$ cat src/rtl/uart_pkg.sv
`default_nettype none
// +----------------------------------------------------------------------+
// | uart_pkg : shared UART constants and transmitter state encoding.     |
// | PARITY state exists only when TX_PARITY_EN is defined.               |
// | Rev 1.0                                                              |
// +----------------------------------------------------------------------+
package uart_pkg;

  localparam int   BAUD_W     = 16;
  localparam logic IDLE_LEVEL = 1'b1;

  typedef enum logic [2:0] {
    ST_IDLE   = 3'd0,
    ST_START  = 3'd1,
    ST_DATA   = 3'd2,
    ST_STOP   = 3'd3
`ifdef TX_PARITY_EN
    , ST_PARITY = 3'd4
`endif
  } tx_state_t;

endpackage
`default_nettype wire

$ cat src/rtl/uart_tx_fifo.sv
`default_nettype none
// +----------------------------------------------------------------------+
// | uart_tx_fifo : synchronous FIFO, power-of-two DEPTH, async reset.    |
// | Push while full and pop while empty are ignored.                     |
// | Rev 1.0                                                              |
// +----------------------------------------------------------------------+
module uart_tx_fifo #(
  parameter int WIDTH = 8,
  parameter int DEPTH = 4,
  parameter int LVL_W = $clog2(DEPTH) + 1
) (
  input  logic             clk,
  input  logic             rst,
  input  logic             push,
  input  logic [WIDTH-1:0] push_data,
  input  logic             pop,
  output logic [WIDTH-1:0] pop_data,
  output logic             full,
  output logic             empty,
  output logic [LVL_W-1:0] level
);

  localparam int PTR_W = $clog2(DEPTH);

  logic [WIDTH-1:0] r_mem [DEPTH];
  logic [PTR_W-1:0] r_wr_ptr;
  logic [PTR_W-1:0] r_rd_ptr;
  logic [LVL_W-1:0] r_level;
  logic             w_push;
  logic             w_pop;

  assign full     = (r_level == LVL_W'(DEPTH));
  assign empty    = (r_level == '0);
  assign level    = r_level;
  assign pop_data = r_mem[r_rd_ptr];
  assign w_push   = push && !full;
  assign w_pop    = pop && !empty;

  always_ff @(posedge clk) begin
    if (w_push) r_mem[r_wr_ptr] <= push_data;
  end

  always_ff @(posedge clk or posedge rst) begin
    if (rst) begin
      r_wr_ptr <= '0;
      r_rd_ptr <= '0;
      r_level  <= '0;
    end else begin
      if (w_push) r_wr_ptr <= r_wr_ptr + PTR_W'(1);
      if (w_pop)  r_rd_ptr <= r_rd_ptr + PTR_W'(1);
      case ({w_push, w_pop})
        2'b10:   r_level <= r_level + LVL_W'(1);
        2'b01:   r_level <= r_level - LVL_W'(1);
        default: r_level <= r_level;
      endcase
    end
  end

endmodule
`default_nettype wire

$ cat src/rtl/tx_uart_fifo.sv
`default_nettype none
// +----------------------------------------------------------------------+
// | tx_uart_fifo : FIFO-buffered UART transmitter, DATA_BITS-N-1/2.      |
// | Define TX_PARITY_EN to add the parity bit and its config ports.      |
// | Rev 1.0                                                              |
// +----------------------------------------------------------------------+
module tx_uart_fifo
  import uart_pkg::*;
#(
  parameter int DATA_BITS = 8,
  parameter int DEPTH     = 4,
  parameter int LVL_W     = $clog2(DEPTH) + 1
) (
  input  logic                 clk,
  input  logic                 rst,
  input  logic [BAUD_W-1:0]    baud_div,
  input  logic                 cfg_two_stop,
`ifdef TX_PARITY_EN
  input  logic                 cfg_parity_en,
  input  logic                 cfg_parity_odd,
`endif
  input  logic                 start_tx,
  input  logic [DATA_BITS-1:0] data_in,
  output logic                 tx_ready,
  output logic                 tx_pin,
  output logic                 tx_started,
  output logic                 tx_done,
  output logic                 busy,
  output logic [LVL_W-1:0]     fifo_level
);

  localparam int CNT_W = $clog2(DATA_BITS);
  localparam logic [CNT_W-1:0] c_last_bit = CNT_W'(DATA_BITS - 1);

  tx_state_t            r_state,    w_state_nxt;
  logic [DATA_BITS-1:0] r_shift,    w_shift_nxt;
  logic [CNT_W-1:0]     r_bit_cnt,  w_bit_cnt_nxt;
  logic [BAUD_W-1:0]    r_timer,    w_timer_nxt;
  logic [BAUD_W-1:0]    r_baud,     w_baud_nxt;
  logic                 r_two_stop, w_two_stop_nxt;
  logic                 r_stop_cnt, w_stop_cnt_nxt;
  logic                 r_tx_pin,   w_tx_pin_nxt;
  logic                 r_started,  w_started_nxt;
`ifdef TX_PARITY_EN
  logic                 r_par_en,   w_par_en_nxt;
  logic                 r_par_bit,  w_par_bit_nxt;
`endif
  logic                 w_tick;
  logic                 w_done;
  logic                 w_pop;
  logic                 w_full;
  logic                 w_empty;
  logic [DATA_BITS-1:0] w_head;

  uart_tx_fifo #(
    .WIDTH (DATA_BITS),
    .DEPTH (DEPTH),
    .LVL_W (LVL_W)
  ) u_fifo (
    .clk       (clk),
    .rst       (rst),
    .push      (start_tx),
    .push_data (data_in),
    .pop       (w_pop),
    .pop_data  (w_head),
    .full      (w_full),
    .empty     (w_empty),
    .level     (fifo_level)
  );

  always_comb begin
    w_state_nxt    = r_state;
    w_shift_nxt    = r_shift;
    w_bit_cnt_nxt  = r_bit_cnt;
    w_timer_nxt    = r_timer;
    w_baud_nxt     = r_baud;
    w_two_stop_nxt = r_two_stop;
    w_stop_cnt_nxt = r_stop_cnt;
    w_tx_pin_nxt   = r_tx_pin;
    w_started_nxt  = 1'b0;
`ifdef TX_PARITY_EN
    w_par_en_nxt   = r_par_en;
    w_par_bit_nxt  = r_par_bit;
`endif
    w_done         = 1'b0;
    w_pop          = 1'b0;
    w_tick         = (r_timer == '0);

    // Every bit lasts r_baud+1 clocks; the timer reloads as each bit ends.
    if (r_state != ST_IDLE)
      w_timer_nxt = w_tick ? r_baud : r_timer - BAUD_W'(1);

    case (r_state)
      ST_START: if (w_tick) begin
        w_state_nxt   = ST_DATA;
        w_tx_pin_nxt  = r_shift[0];
        w_shift_nxt   = r_shift >> 1;
        w_bit_cnt_nxt = c_last_bit;
      end
      ST_DATA: if (w_tick) begin
        if (r_bit_cnt != '0) begin
          w_tx_pin_nxt  = r_shift[0];
          w_shift_nxt   = r_shift >> 1;
          w_bit_cnt_nxt = r_bit_cnt - CNT_W'(1);
        end
`ifdef TX_PARITY_EN
        else if (r_par_en) begin
          w_state_nxt  = ST_PARITY;
          w_tx_pin_nxt = r_par_bit;
        end
`endif
        else begin
          w_state_nxt    = ST_STOP;
          w_tx_pin_nxt   = IDLE_LEVEL;
          w_stop_cnt_nxt = r_two_stop;
        end
      end
`ifdef TX_PARITY_EN
      ST_PARITY: if (w_tick) begin
        w_state_nxt    = ST_STOP;
        w_tx_pin_nxt   = IDLE_LEVEL;
        w_stop_cnt_nxt = r_two_stop;
      end
`endif
      ST_STOP: if (w_tick) begin
        if (r_stop_cnt) begin
          w_stop_cnt_nxt = 1'b0;
        end else begin
          w_done      = 1'b1;
          w_state_nxt = ST_IDLE;
        end
      end
      default: w_state_nxt = ST_IDLE;
    endcase

    // Frame setup is shared by idle start and gapless back-to-back start.
    if ((r_state == ST_IDLE || w_done) && !w_empty) begin
      w_pop          = 1'b1;
      w_state_nxt    = ST_START;
      w_tx_pin_nxt   = ~IDLE_LEVEL;
      w_started_nxt  = 1'b1;
      w_shift_nxt    = w_head;
      w_baud_nxt     = baud_div;
      w_timer_nxt    = baud_div;
      w_two_stop_nxt = cfg_two_stop;
`ifdef TX_PARITY_EN
      w_par_en_nxt   = cfg_parity_en;
      w_par_bit_nxt  = (^w_head) ^ cfg_parity_odd;
`endif
    end
  end

  always_ff @(posedge clk or posedge rst) begin
    if (rst) begin
      r_state    <= ST_IDLE;
      r_shift    <= '0;
      r_bit_cnt  <= '0;
      r_timer    <= '0;
      r_baud     <= '0;
      r_two_stop <= 1'b0;
      r_stop_cnt <= 1'b0;
      r_tx_pin   <= IDLE_LEVEL;
      r_started  <= 1'b0;
`ifdef TX_PARITY_EN
      r_par_en   <= 1'b0;
      r_par_bit  <= 1'b0;
`endif
    end else begin
      r_state    <= w_state_nxt;
      r_shift    <= w_shift_nxt;
      r_bit_cnt  <= w_bit_cnt_nxt;
      r_timer    <= w_timer_nxt;
      r_baud     <= w_baud_nxt;
      r_two_stop <= w_two_stop_nxt;
      r_stop_cnt <= w_stop_cnt_nxt;
      r_tx_pin   <= w_tx_pin_nxt;
      r_started  <= w_started_nxt;
`ifdef TX_PARITY_EN
      r_par_en   <= w_par_en_nxt;
      r_par_bit  <= w_par_bit_nxt;
`endif
    end
  end

  assign tx_ready   = !w_full;
  assign tx_pin     = r_tx_pin;
  assign tx_started = r_started;
  assign tx_done    = w_done;
  assign busy       = (r_state != ST_IDLE) || !w_empty;

endmodule
`default_nettype wire

$ cat config.mk
export PLATFORM = ihp-sg13g2
export DESIGN_NAME = tx_uart_fifo
export DESIGN_NICKNAME = d
export VERILOG_FILES = /design/src/rtl/uart_pkg.sv /design/src/rtl/uart_tx_fifo.sv /design/src/rtl/tx_uart_fifo.sv
export SDC_FILE = /design/constraint.sdc
export NUM_CORES = 1
export LEC_CHECK = 0
export CORE_UTILIZATION = 55
export DETAILED_ROUTE_END_ITERATION = 8
export DONT_BUFFER_PORTS = 1
export GPL_ROUTABILITY_DRIVEN = 0
export PLACE_DENSITY = 0.76
export SYNTH_ARGS = -nofsm -noshare
export SYNTH_HDL_FRONTEND = slang
export SYNTH_HIERARCHICAL = 1
export SYNTH_SLANG_ARGS = --single-unit
export TNS_END_PERCENT = 5
$ cat constraint.sdc
create_clock -name clk -period 1.8 [get_ports clk]
set_clock_uncertainty 0.2 [all_clocks]
set_input_delay 0.09 -clock clk [delete_from_list [all_inputs] [get_ports clk]]
set_output_delay 0.09 -clock clk [all_outputs]
set_load 0.005 [all_outputs]
# Yosys cells after proc, flatten, opt, wreduce, memory -nomap -nowiden
# Memories as Yosys holds them, arrays and structs flattened.
# Index checks and enable logic that the tools add are counted.
# word_totals
input_bits	28
n_memories	1
reg_bits	57
mem_bits_rw	32
word_cells	93
# op_classes
n_reduce_logical	22
add_sub_neg	6
n_eq_ne	17
muxes	35
# mem_list
name	depth	width	rd	rd_ports_with_merged_regs	wr	line	source
u_fifo.r_mem	4	8	1	0	1	uart_tx_fifo.sv:25	logic [WIDTH-1:0] r_mem [DEPTH];
# ops
cell	n
$mux W16	3
$mux W8	4
$mux W3	9
$ne A3 B3 Y1 const B	6
$logic_not A16 Y1	1
$pmux W8 S2	1
$sub A16 B1 Y16 const B	1
$mux W1	13
$pmux W3 S2	2
$reduce_and A4 Y1	3
$ne A2 B2 Y1 const B	5
$pmux W3 S3	1
$reduce_bool A3 Y1	3
$reduce_bool A2 Y1	4
$eq A3 B2 Y1 const B	2
$logic_not A3 Y1	2
$sub A3 B1 Y3 const B	2
$reduce_and A5 Y1	1
$add A2 B1 Y2 const B	2
$pmux W1 S2	2
$add A3 B1 Y3 const B	1
$eq A3 B1 Y1 const B	1
$eq A3 B3 Y1 const B	1
$logic_and A1 B1 Y1	3
5 further kinds	7

# Logic depth before layout (Yosys ltp)
# Gate-level depths: netlist of run 1.
# logic_depth
word_depth	9
depth_mapped	12

# Cells and area by module
# The synthesis of run 1 kept the hierarchy.
# by_module_without_submodules
mod	cells_per_inst	area_per_inst_um2	n_inst
tx_uart_fifo	283	4802.3	1
uart_tx_fifo	123	3293.1	1

# Worst setup path before layout of run 1
# OpenSTA, ideal clock, no wires.
# synth_timing
path_type	reg2reg
startpoint	register u_fifo.r_level[2], in the netlist u_fifo/level[2]
endpoint	register u_fifo.r_level[1], in the netlist u_fifo/level[1]
t_required_ns	1.481
stages_incl_launch_ff	12
setup_slack_ns	-0.176
synth_period_minus_slack_ns	1.976
t_arrival_ns	1.656
path_cell_list	dfrbpq_1 > nor3_1 > nor2_1 > a21oi_2 > inv_4 > buf_8 > buf_2 > buf_1 > nor2b_1 > and2_1 > o21ai_1 > nor2b_1
# synth_between
elab_chain_len	7
# synth_rtl
item	line	source
start, declared	uart_tx_fifo.sv:28	logic [LVL_W-1:0] r_level;
start signal, assigned	uart_tx_fifo.sv:52	2'b10: r_level <= r_level + LVL_W'(1);
start signal, assigned	uart_tx_fifo.sv:53	2'b01: r_level <= r_level - LVL_W'(1);
start signal, assigned	uart_tx_fifo.sv:54	default: r_level <= r_level;
$logic_not A3 Y1 (*)	uart_tx_fifo.sv:33	assign empty = (r_level == '0);
via w_empty	tx_uart_fifo.sv:52	logic w_empty;
$logic_not A1 Y1 (*)	tx_uart_fifo.sv:137	if ((r_state == ST_IDLE || w_done) && !w_empty) begin
$logic_and A1 B1 Y1 (*)	tx_uart_fifo.sv:137	
$mux W1 (*)	tx_uart_fifo.sv:137	
via w_pop	tx_uart_fifo.sv:50	logic w_pop;
$logic_and A1 B1 Y1 (*)	uart_tx_fifo.sv:37	assign w_pop = pop && !empty;
$eq A2 B1 Y1 or $eq A2 B2 Y1 (tied branches)	uart_tx_fifo.sv:51	case ({w_push, w_pop})
$pmux W3 S2 or $reduce_bool A2 Y1 (tied branches)	--	
# Mark *: on every way through the listed nets, which the timed path passes. The rest lies on a longest branch.
# A chain may end at the register's enable or synchronous reset.

# Final worst setup path of run 1
# layout_timing
startpoint	register r_timer[6]
endpoint	register u_fifo.r_level[1], in the netlist u_fifo/level[1]
# layout_between
elab_chain_len	9
# layout_rtl
item	line	source
start, declared	tx_uart_fifo.sv:38	logic [BAUD_W-1:0] r_timer, w_timer_nxt;
start signal, assigned	tx_uart_fifo.sv:172	r_timer <= w_timer_nxt;
$logic_not A16 Y1 (*)	tx_uart_fifo.sv:87	w_tick = (r_timer == '0);
$mux W1 (*)	tx_uart_fifo.sv:125	ST_STOP: if (w_tick) begin
$mux W1 (*)	tx_uart_fifo.sv:93	case (r_state)
$logic_or A1 B1 Y1 (*)	tx_uart_fifo.sv:137	
$logic_and A1 B1 Y1 (*)	tx_uart_fifo.sv:137	
$mux W1 (*)	tx_uart_fifo.sv:137	
$logic_and A1 B1 Y1 (*)	uart_tx_fifo.sv:37	
$eq A2 B1 Y1 or $eq A2 B2 Y1 (tied branches)	uart_tx_fifo.sv:51	
$pmux W3 S2 or $reduce_bool A2 Y1 (tied branches)	--	
# Every way passes the cells marked *; elsewhere a longest branch is shown, timed or not.

==> qor.yml, run 1 <==
sta:
  holdWs_ns: 0.04546
  worst_pin_slew_ns: 0.5996
  post-route-period-util: 0.9484
  max-slew-margin-rel: 0.7609
  rsz0062_at_grt: "yes"
  finalSetupViolCount: 0
  drv_fanout: 1
  fmax_mhz: 585.8
  final_hold_viol_count: 0
  drv_slew: 0
  post-route-min-period_ns: 1.707
synthesis:
  synth_area_um2: 8096
  syn_avg_cell_area_um2: 19.94
  yosys_warnings: 4
  synth_cell_types: 37
  synth.largest_area_cell: "dfrbpq_1"
  netlist.area_leader.share: 0.5325
  syn_inst: 406
  ys_seq_area_frac: 0.5325
  synthTopCellsByArea: "dfrbpq_1, mux2_1, o21ai_1"
  synth-seq-cells: 88
floorplanning:
  die_height_um: 156.3
  pin_count: 36
  num_rows: 31
  die-width_um: 156.3
  initial_core_util: 0.5712
  core-area_um2: 14170
  nWellTaps: 0
  die_area_um2: 24440
clocking:
  clkTransAtPathRegs_ns: 0.04
  cts.htree.levels: 4
  cts_tree: "built"
  cts_buffers: 17
  clock_path_buffers: 2
  clockRootBuffer: "buf_4"
  cts_sinks: 88
  insertion_delay_ns: 0.34
drt:
  wl_metal2_mm: 7.379
  wl_metal3_mm: 5.717
  drtAntennaViolNets: 0
  wl_per_cell_um: 26.15
  firstDrtPassIters: 4
  avgViaCountPerCell: 6.403
  drt-total-wl_mm: 13.57
  drt_iter0_markers: 245
  vias: 3323
  drc: 0
  wl_metal4_um: 474
setup_path:
  crit_family: "simple AND/OR/NAND/NOR gates"
  cp-end-kind: "flop"
  worstSetupStartpointType: "flop"
  worstPathMaxFanout: 8
  path_common_cell: "nor2b_1"
  cp_cell_sequence: "or4_1 -> nor4_2 -> a21oi_2 -> inv_4 -> buf_8 -> nor2b_1 -> and2_1 -> o21ai_1 -> nor2b_1"
  max_stage_delay_ns: 0.26
  slowest_stage: "or4_1"
  required_ns: 1.81
  arrival_ns: 1.72
  path_class: "reg -> reg"
  cp_num_buf_inv: 2
cells_and_area:
  nNetsFinal: 541
  layout_common_cells: "dfrbpq_1, mux2_1, buf_1, o21ai_1, tiehi"
  final_cell_count_no_fill: 519
  syn2layout_area_growth_pct: 16.32
  num_antenna_cells: 0
  layout_commonest_cell: "dfrbpq_1"
  layout-drive-gt1-share: 0.08092
  finalCoreUtilization: 0.6644
hold_path:
  hp-class: "in -> reg"
placed_design:
  dp_hpwl_mm: 10.06
  dpl.cell_count: 466
  io_buffers: 0
power_and_ir_drop:
  power_density_nw_per_um2: 797.5
  ir_drop_v: 0.01262
  totalPowerFinal_mw: 7.510
  p_leak_nw: 359.3
global_route:
  grt_pass1_vias: 3510
  grt_overflow: 0
  grtUsageTotal: 0.07982
  antenna_found_initial: 0
  grt_max_degree: 17
  grt_pass1_wl_mm: 22.35
outcome:
  violations: "fanout limit"
  outcome: "finished, violations left"
job:
  cap_violations: 0
-- cells in the mapped netlist --
cell and number:
buf_1 10, and3_1 2, inv_4 1, nor4_2 3
nand2_2 1, or4_1 5, dfrbpq_1 88, nor3_1 17
nand3b_1 8, a221oi_1 2, a21o_1 2, nor3_2 3
or2_1 5, nand2_1 21, inv_1 23, xnor2_1 5
tiehi 1, nor4_1 7, buf_4 3, nand3_1 15
nor2_2 2, xor2_1 3, nand2b_1 8, inv_8 2
mux4_1 8, nor2b_1 3, buf_2 4, buf_8 3
a21oi_1 7, a21oi_2 1, or3_1 2, mux2_1 56
and2_1 5, nand4_1 10, o21ai_1 39, a22oi_1 12
nor2_1 19
-- sequential cells by signal, indices dropped and copies added, names as in the netlist --
| name | flops |
|---|---|
| r_bit_cnt | 3 |
| u_fifo/level | 3 |
| u_fifo/r_rd_ptr | 2 |
| u_fifo/r_wr_ptr | 2 |
| r_state | 2 |
| tx_pin | 1 |
| r_stop_cnt | 1 |
| u_fifo/r_mem | 32 |
| r_shift | 8 |
| r_baud | 16 |
| r_two_stop | 1 |
| r_timer | 16 |
| tx_started | 1 |
-- through the flow --
step	setup WS, ns	area (um^2)	setup TNS, ns
after global placement	0.08231	8493	0
after CTS	0.007977	9370	0
after detailed placement	0.01977	8493	0
after floorplan	0.01397	8341	0
final	0.09283	9417	0
after global routing	-0.003215	9417	-0.003215
-- repair_timing --
item / in CTS / in global routing
setup buffers: 0 / 1
setup endpoints to repair: 0 / 22
endpoints found under the hold margin: 82 / 0
resized for setup: 0 / 4
hold buffers: 27 / 0
-- metal layers --
metal	vias to the layer above	GRT usage	part of all wire
Metal1	1728	-	-
Metal2	1501	0.2069	0.54
Metal3	94	0.1200	0.42
Metal4	0	0.002240	0.035
Metal5	-	0	0
-- kinds of logic (layout without fill, tap and decap cells) --
family | after synthesis | after routing | synth area share
flops | 88 | 88 | 0.5325
compound gates | 63 | 63 | 0.07615
other cells | 1 | 32 | 0.0008965
mux | 64 | 64 | 0.1632
xor+xnor | 8 | 8 | 0.01434
simple gates | 136 | 136 | 0.1641
buf+inv | 46 | 128 | 0.04886
-- worst register-to-register path: stages (launching register included) --
cell,delay [ns]
dfrbpq_1,0.19
or4_1,0.26
nor4_2,0.26
a21oi_2,0.15
inv_4,0.10
buf_8,0.10
nor2b_1,0.04
and2_1,0.10
o21ai_1,0.09
nor2b_1,0.10
-- power breakdown --
group	switching, mW	internal (mW)
clock network	0.499	0.683
registers	0.367	3.89
logic	0.929	1.14
-- area by class of cell --
| type | count | area, um^2 |
|---|---|---|
| timing repair buffer | 77 | 863.7 |
| fill | 664 | 4757 |
| inverter | 26 | 172.4 |
| tie | 32 | 232.2 |
| clock inverter | 8 | 43.55 |
| clock buffer | 17 | 391.9 |
| multi-input combinational | 271 | 3400 |
| sequential | 88 | 4313 |
-- worst paths after layout --
| path | from | end | slack (ns) | cells past startpoint |
|---|---|---|---|---|
| worst max-delay path | r_timer[6] | u_fifo/level[1] | 0.09 | 9 |
| worst min-delay path | baud_div[13] | r_baud[13] | 0.05 | 3 |
| worst max register to register | r_timer[6] | u_fifo/level[1] | 0.09 | 9 |
| worst min register to register | r_baud[9] | r_baud[9] | 0.10 | 2 |
| max in group asynchronous | rst | r_baud[14] | 0.65 | 4 |
| min in group asynchronous | rst | u_fifo/level[2] | 0.24 | 2 |
(Power assumes the default switching activity.)
==> run 2, diff against run 1 <==
RECOVER_POWER = 100   (was not set)
==> run 2 against run 1 <==
The run still ends with fanout limit unresolved. Hold slack barely moved. Count of clock-buffer cells in the layout did not move. Non-clock buffer count did not move. Clock power barely moved. Combinational power barely moved. First-iteration DRC count fell by 1.6%. Power barely moved. Routed wire length fell by 0.41%. Cell area barely moved. Largest power group unchanged. Highest routed layer unchanged.
==> qor.yml, run 2 (synthesized netlist as in run 1, its figures left out) <==
drt:
  drt_iter0_markers: 241
  drt-total-wl_mm: 13.52
  drtAntennaViolNets: 0
  wl_per_cell_um: 26.04
  drc: 0
  vias: 3315
  avgViaCountPerCell: 6.387
  firstDrtPassIters: 4
cells_and_area:
  seqCellArea_um2: 4313
  multi_input_area_um2: 3397
  layout_common_cells: "dfrbpq_1, mux2_1, buf_1, o21ai_1, tiehi"
  top_regs: "u_fifo/r_mem: 32 flops, r_baud: 16 flops, r_timer: 16 flops"
  layout-drive-gt1-share: 0.07900
  layout_commonest_cell: "dfrbpq_1"
  nNetsFinal: 541
  num-fill-cells: 664
  num_antenna_cells: 0
  top_register: "u_fifo/r_mem"
  largest_reg_flops: 32
  syn2layout_area_growth_pct: 16.27
sta:
  post-route-period-util: 0.9456
  drv_fanout: 1
  finalSetupViolCount: 0
  post-route-min-period_ns: 1.702
  final_hold_viol_count: 0
  max-slew-margin-rel: 0.7614
  holdWs_ns: 0.04542
  fmax_mhz: 587.5
  worst_pin_slew_ns: 0.5983
  rsz0062_at_grt: "yes"
  setup_ws_ns: 0.09794
  drv_slew: 0
floorplanning:
  initial_core_util: 0.5712
  core-area_um2: 14170
  nWellTaps: 0
  die_height_um: 156.3
  die_area_um2: 24440
  pin_count: 36
  die-width_um: 156.3
  num_rows: 31
setup_path:
  path_common_cell: "nor2b_1"
  r2r_start: "r_timer[6]"
  arrival_ns: 1.72
  cp_cell_sequence: "or4_1 -> nor4_2 -> a21oi_2 -> inv_4 -> buf_8 -> nor2b_1 -> and2_1 -> o21ai_1 -> nor2b_1"
  worstPathMaxFanout: 8
  cp-end-kind: "flop"
  required_ns: 1.81
  worstSetupStartpointType: "flop"
  path_class: "reg -> reg"
  startpoint: "r_timer[6]"
  max_stage_delay_ns: 0.26
  slowest_stage: "or4_1"
hold_path:
  hp-class: "in -> reg"
  hp-start: "baud_div[13]"
global_route:
  grtUsageTotal: 0.07982
  grt_max_degree: 17
  grt_overflow: 0
  grt_pass1_vias: 3510
  antenna_found_initial: 0
  grt_pass1_wl_mm: 22.35
power_and_ir_drop:
  p_sw_frac: 0.2391
  ir_drop_v: 0.01261
  p_int_mw: 5.714
  p_leak_nw: 359.6
  power_density_nw_per_um2: 797.8
  p_clk_frac: 0.158
  switching_power_mw: 1.795
  power_frac_comb: 0.275
  power.share.sequential: 0.567
clocking:
  insertion_delay_ns: 0.34
  cts_sinks: 88
  cts.htree.levels: 4
  clkTransAtPathRegs_ns: 0.04
  clockRootBuffer: "buf_4"
  clock_path_buffers: 2
  cts_tree: "built"
  cts_buffers: 17
outcome:
  violations: "fanout limit"
  outcome: "finished, violations left"
placed_design:
  dp_hpwl_mm: 10.06
  post-place-ws_ns: 0.01977
  io_buffers: 0
job:
  cap_violations: 0
==> run 2: routing by layer <==
metal	routed length (um)	up-vias	global-route usage
Metal5	0	-	0
Metal4	454	0	0.002240
Metal3	5717	90	0.1200
Metal2	7343	1497	0.2069
Metal1	-	1728	-
==> run 2: worst max-delay path: cells and delay by family (launching register included) <==
kind	cells	cell delay (ns)
buffers and inverters	2	0.20
flip-flops	1	0.19
AND/OR/NAND/NOR	5	0.75
AO/OA/AOI/OAI	2	0.24
==> run 2: path summary, 6_finish.rpt <==
check	end	slack, ns	depth (start not counted)
max in group asynchronous	r_baud[14]	0.65	4
min in group asynchronous	u_fifo/level[2]	0.25	2
min reg2reg	u_fifo/r_rd_ptr[1]	0.10	1
min	r_baud[13]	0.05	3
max reg2reg	u_fifo/level[1]	0.1	9
max	u_fifo/level[1]	0.1	9
==> run 2: per-stage QoR <==
step	power (mW)	TNS, ns	cell area, um^2	cells	utilization
after floorplan	5.835	0	8341	437	-
after global placement	6.191	0	8493	466	0.5992
after detailed placement	6.271	0	8493	466	0.5992
after CTS	7.511	0	9370	518	0.6610
after global routing	7.894	-0.003210	9413	519	0.6641
final	7.510	0	9413	519	0.6641
==> run 2: what timing repair did <==
action | 4_1_cts | 5_1_grt
endpoints found under the setup margin | 0 | 22
setup buffers | 0 | 1
resized for setup | 0 | 4
hold buffers | 27 | 0
hold endpoints to repair | 82 | 0
==> run 2: final cells by class <==
class                           instances  share of cell area
Sequential cell                        88              0.4582
Timing Repair Buffer                   77             0.09175
Multi-Input combinational cell        271              0.3608
Clock inverter                          8            0.004626
Clock buffer                           17             0.04163
Tie cell                               32             0.02467
Inverter                               26             0.01831
==> run 2: power groups by stage <==
stage	clock network [mW]	logic, mW	registers [mW]
after floorplan	0	1.66	4.18
after global placement	0	1.94	4.26
after detailed placement	0	1.98	4.29
after CTS	1.20	2.04	4.26
after global routing	1.28	2.28	4.34
final	1.18	2.06	4.26
==> run 3, diff against run 2 <==
ABC_AREA = 1   (was not set)
ABC_CLOCK_PERIOD_IN_PS = 1800   (was not set)
CTS_BUF_LIST = sg13g2_buf_16   (was not set)
==> run 3 against run 2 <==
Fmax decreased by 19%. Core utilization grew 4.3 points. Combinational power rose by 28%. Routed wire length up 14%. The flow finishes with violations (fanout limit, setup timing).
==> qor.yml, run 3 <==
outcome:
  outcome: "finished, violations left"
  violations: "fanout limit, setup timing"
hold_path:
  min_path_cells: 2
  hp-class: "reg -> reg"
power_and_ir_drop:
  p_int_mw: 6.436
  power.share.sequential: 0.478
  p_sw_frac: 0.2795
  ir_drop_v: 0.02092
  p_leak_nw: 343.8
  power_density_nw_per_um2: 856.3
  totalPowerFinal_mw: 8.934
  p_clk_frac: 0.226
  switching_power_mw: 2.497
  power_frac_comb: 0.296
floorplanning:
  nWellTaps: 0
  die_area_um2: 24800
  num_rows: 32
  initial_core_util: 0.5595
  pin_count: 36
  core-area_um2: 14750
  die_height_um: 157.5
  die-width_um: 157.5
sta:
  final_hold_viol_count: 0
  drv_slew: 0
  drv_fanout: 1
  rsz0062_at_grt: "yes"
  setup_tns_ns: -12.26
  worst_pin_slew_ns: 0.2785
  fmax_mhz: 476.0
  finalSetupViolCount: 53
  setup_ws_ns: -0.3009
  max-slew-margin-rel: 0.8889
  post-route-min-period_ns: 2.101
  post-route-period-util: 1.167
global_route:
  antenna_found_initial: 0
  grt_max_degree: 17
  grt_pass1_vias: 4176
  grtUsageTotal: 0.08917
  grt_pass1_wl_mm: 25.46
  grt_overflow: 0
drt:
  wl_per_cell_um: 20.93
  drc: 0
  wl_metal2_mm: 8.608
  drt_iter0_markers: 294
  avgViaCountPerCell: 5.704
  drt-total-wl_mm: 15.43
  wl_metal4_um: 820
  vias: 4204
  drtAntennaViolNets: 0
  firstDrtPassIters: 5
  wl_metal3_mm: 5.979
placed_design:
  dpl.cell_count: 672
  io_buffers: 0
  dp_hpwl_mm: 11.18
  dpl_cell_area_um2: 9018
setup_path:
  arrival_ns: 1.99
  max_stage_delay_ns: 0.18
  worstPathMaxFanout: 8
  reg2reg_depth: 15
  rrSetupSlack_ns: -0.30
  worstSetupStartpointType: "flop"
  path_class: "reg -> reg"
  cp-end-kind: "flop"
  slowest_stage: "dfrbpq_2"
  required_ns: 1.69
  cp_cell_sequence: "nor2_2 -> nand4_1 -> nor3_2 -> nand4_1 -> nor3_2 -> nand3_1 -> nor3_2 -> nand3_1 -> nand2_2 -> nand2_2 -> buf_2 -> nand2_1 -> nand2_2 -> nand2_1 -> nand2_1"
synthesis:
  synth.largest_area_cell: "dfrbpq_1"
  ys.flop_type: "dfrbpq_1"
  syn_inst: 574
  synth-seq-cells: 88
  netlist.area_leader.share: 0.5225
  ys_seq_area_frac: 0.5225
  synth_area_um2: 8252
  synthTopCellsByArea: "dfrbpq_1, nand2_1, o21ai_1"
  syn_avg_cell_area_um2: 14.38
  yosys-top-cells-count: "nand2_1, dfrbpq_1, o21ai_1"
  yosysMostFrequentCell: "nand2_1"
  synth_cell_types: 25
  yosys_warnings: 4
clocking:
  cts_tree: "built"
  cts_sinks: 88
  clockRootBuffer: "buf_16"
  clock_path_buffers: 2
  clkTransAtPathRegs_ns: 0.02
  cts.htree.levels: 4
  cts_buffers: 17
  insertion_delay_ns: 0.22
cells_and_area:
  layout_common_cells: "nand2_1, dfrbpq_1, inv_1, o21ai_1, buf_1"
  num_antenna_cells: 0
  layout-drive-gt1-share: 0.08412
  syn2layout_area_growth_pct: 26.43
  top_register: "u_fifo/r_mem"
  final_cell_count_no_fill: 737
  layout_commonest_cell: "nand2_1"
  largest_reg_flops: 32
  top_regs: "u_fifo/r_mem: 32 flops, r_baud: 16 flops, r_timer: 16 flops"
  nNetsFinal: 752
  final_area_um2: 10430
job:
  cap_violations: 0
==> run 3: changes by cell type after synthesis, moves of 14 or more <==
cell	previous run	this run
nand2_1	21	178
inv_1	23	69
a21oi_1	7	27
nand3_1	15	32
mux2_1	56	1
o21ai_1	39	79
nor3_1	17	3
==> run 3: stage by stage <==
step | hold slack [ns] | setup slack, ns | util
5_1_grt | 0.1005 | -0.4719 | 0.7074
6_report | 0.08616 | -0.3009 | 0.7074
3_3_place_gp | 0.02249 | -0.2488 | 0.6115
3_5_place_dp | 0.02682 | -0.3263 | 0.6115
2_1_floorplan | 0.003879 | -0.5697 | -
4_1_cts | 0.08553 | -0.2081 | 0.7069
==> run 3: worst max-delay path: cells and delay by family (launching register included) <==
family	cells	cell delay (ns)
flip-flops	1	0.18
AND/OR/NAND/NOR	14	1.46
buffers and inverters	1	0.11
==> run 3: routing by layer <==
| metal | global-route usage | share of wire |
|---|---|---|
| Metal2 | 0.2448 | 0.56 |
| Metal3 | 0.1236 | 0.39 |
| Metal4 | 0.002400 | 0.053 |
| Metal5 | 0 | 0.00097 |
==> run 3: cell type report <==
class,instances,area [um^2]
tie,32,232.2
clock inverter,15,81.65
inverter,70,401.0
multi-input combinational,391,3320
fill,696,4315
timing repair buffer,124,1312
clock buffer,17,771.1
sequential,88,4315
==> run 3: path summary, 6_finish.rpt <==
kind,startpoint,end
worst max-delay path,r_timer[1],r_shift[1]
worst min-delay path,u_fifo/r_mem[3][2],u_fifo/r_mem[3][2]
worst min register to register,u_fifo/r_mem[3][2],u_fifo/r_mem[3][2]
worst max register to register,r_timer[1],r_shift[1]
min in group asynchronous,rst,u_fifo/r_wr_ptr[0]
max in group asynchronous,rst,r_bit_cnt[2]
==> run 3: kinds of logic after synthesis <==
family	after synthesis	share of synthesized area
and+or+nand+nor	264	0.2507
AOI/OAI and AO/OA	117	0.1314
buffers and inverters	94	0.07652
DFF	88	0.5225
xor gates and xnor gates	9	0.01583
muxes	1	0.002199
other	1	0.0008795
==> run 3: repair_timing <==
| action | 4_1_cts | 5_1_grt |
|---|---|---|
| cloned | 0 | 0 |
| setup endpoints to repair | 55 | 56 |
| setup buffers | 5 | 1 |
| pin swaps | 11 | 5 |
| resized for setup | 10 | 7 |
| hold buffers | 27 | 0 |
| hold endpoints to repair | 78 | 0 |
==> run 3: power groups by stage <==
stage / Clock [mW] / Sequential [mW] / Combinational [mW]
finish: 2.02 / 4.27 / 2.64
global route: 2.13 / 4.34 / 2.97
CTS: 2.04 / 4.28 / 2.61
detailed placement: 0 / 4.29 / 2.44
global placement: 0 / 4.27 / 2.34
floorplan: 0 / 4.18 / 1.80
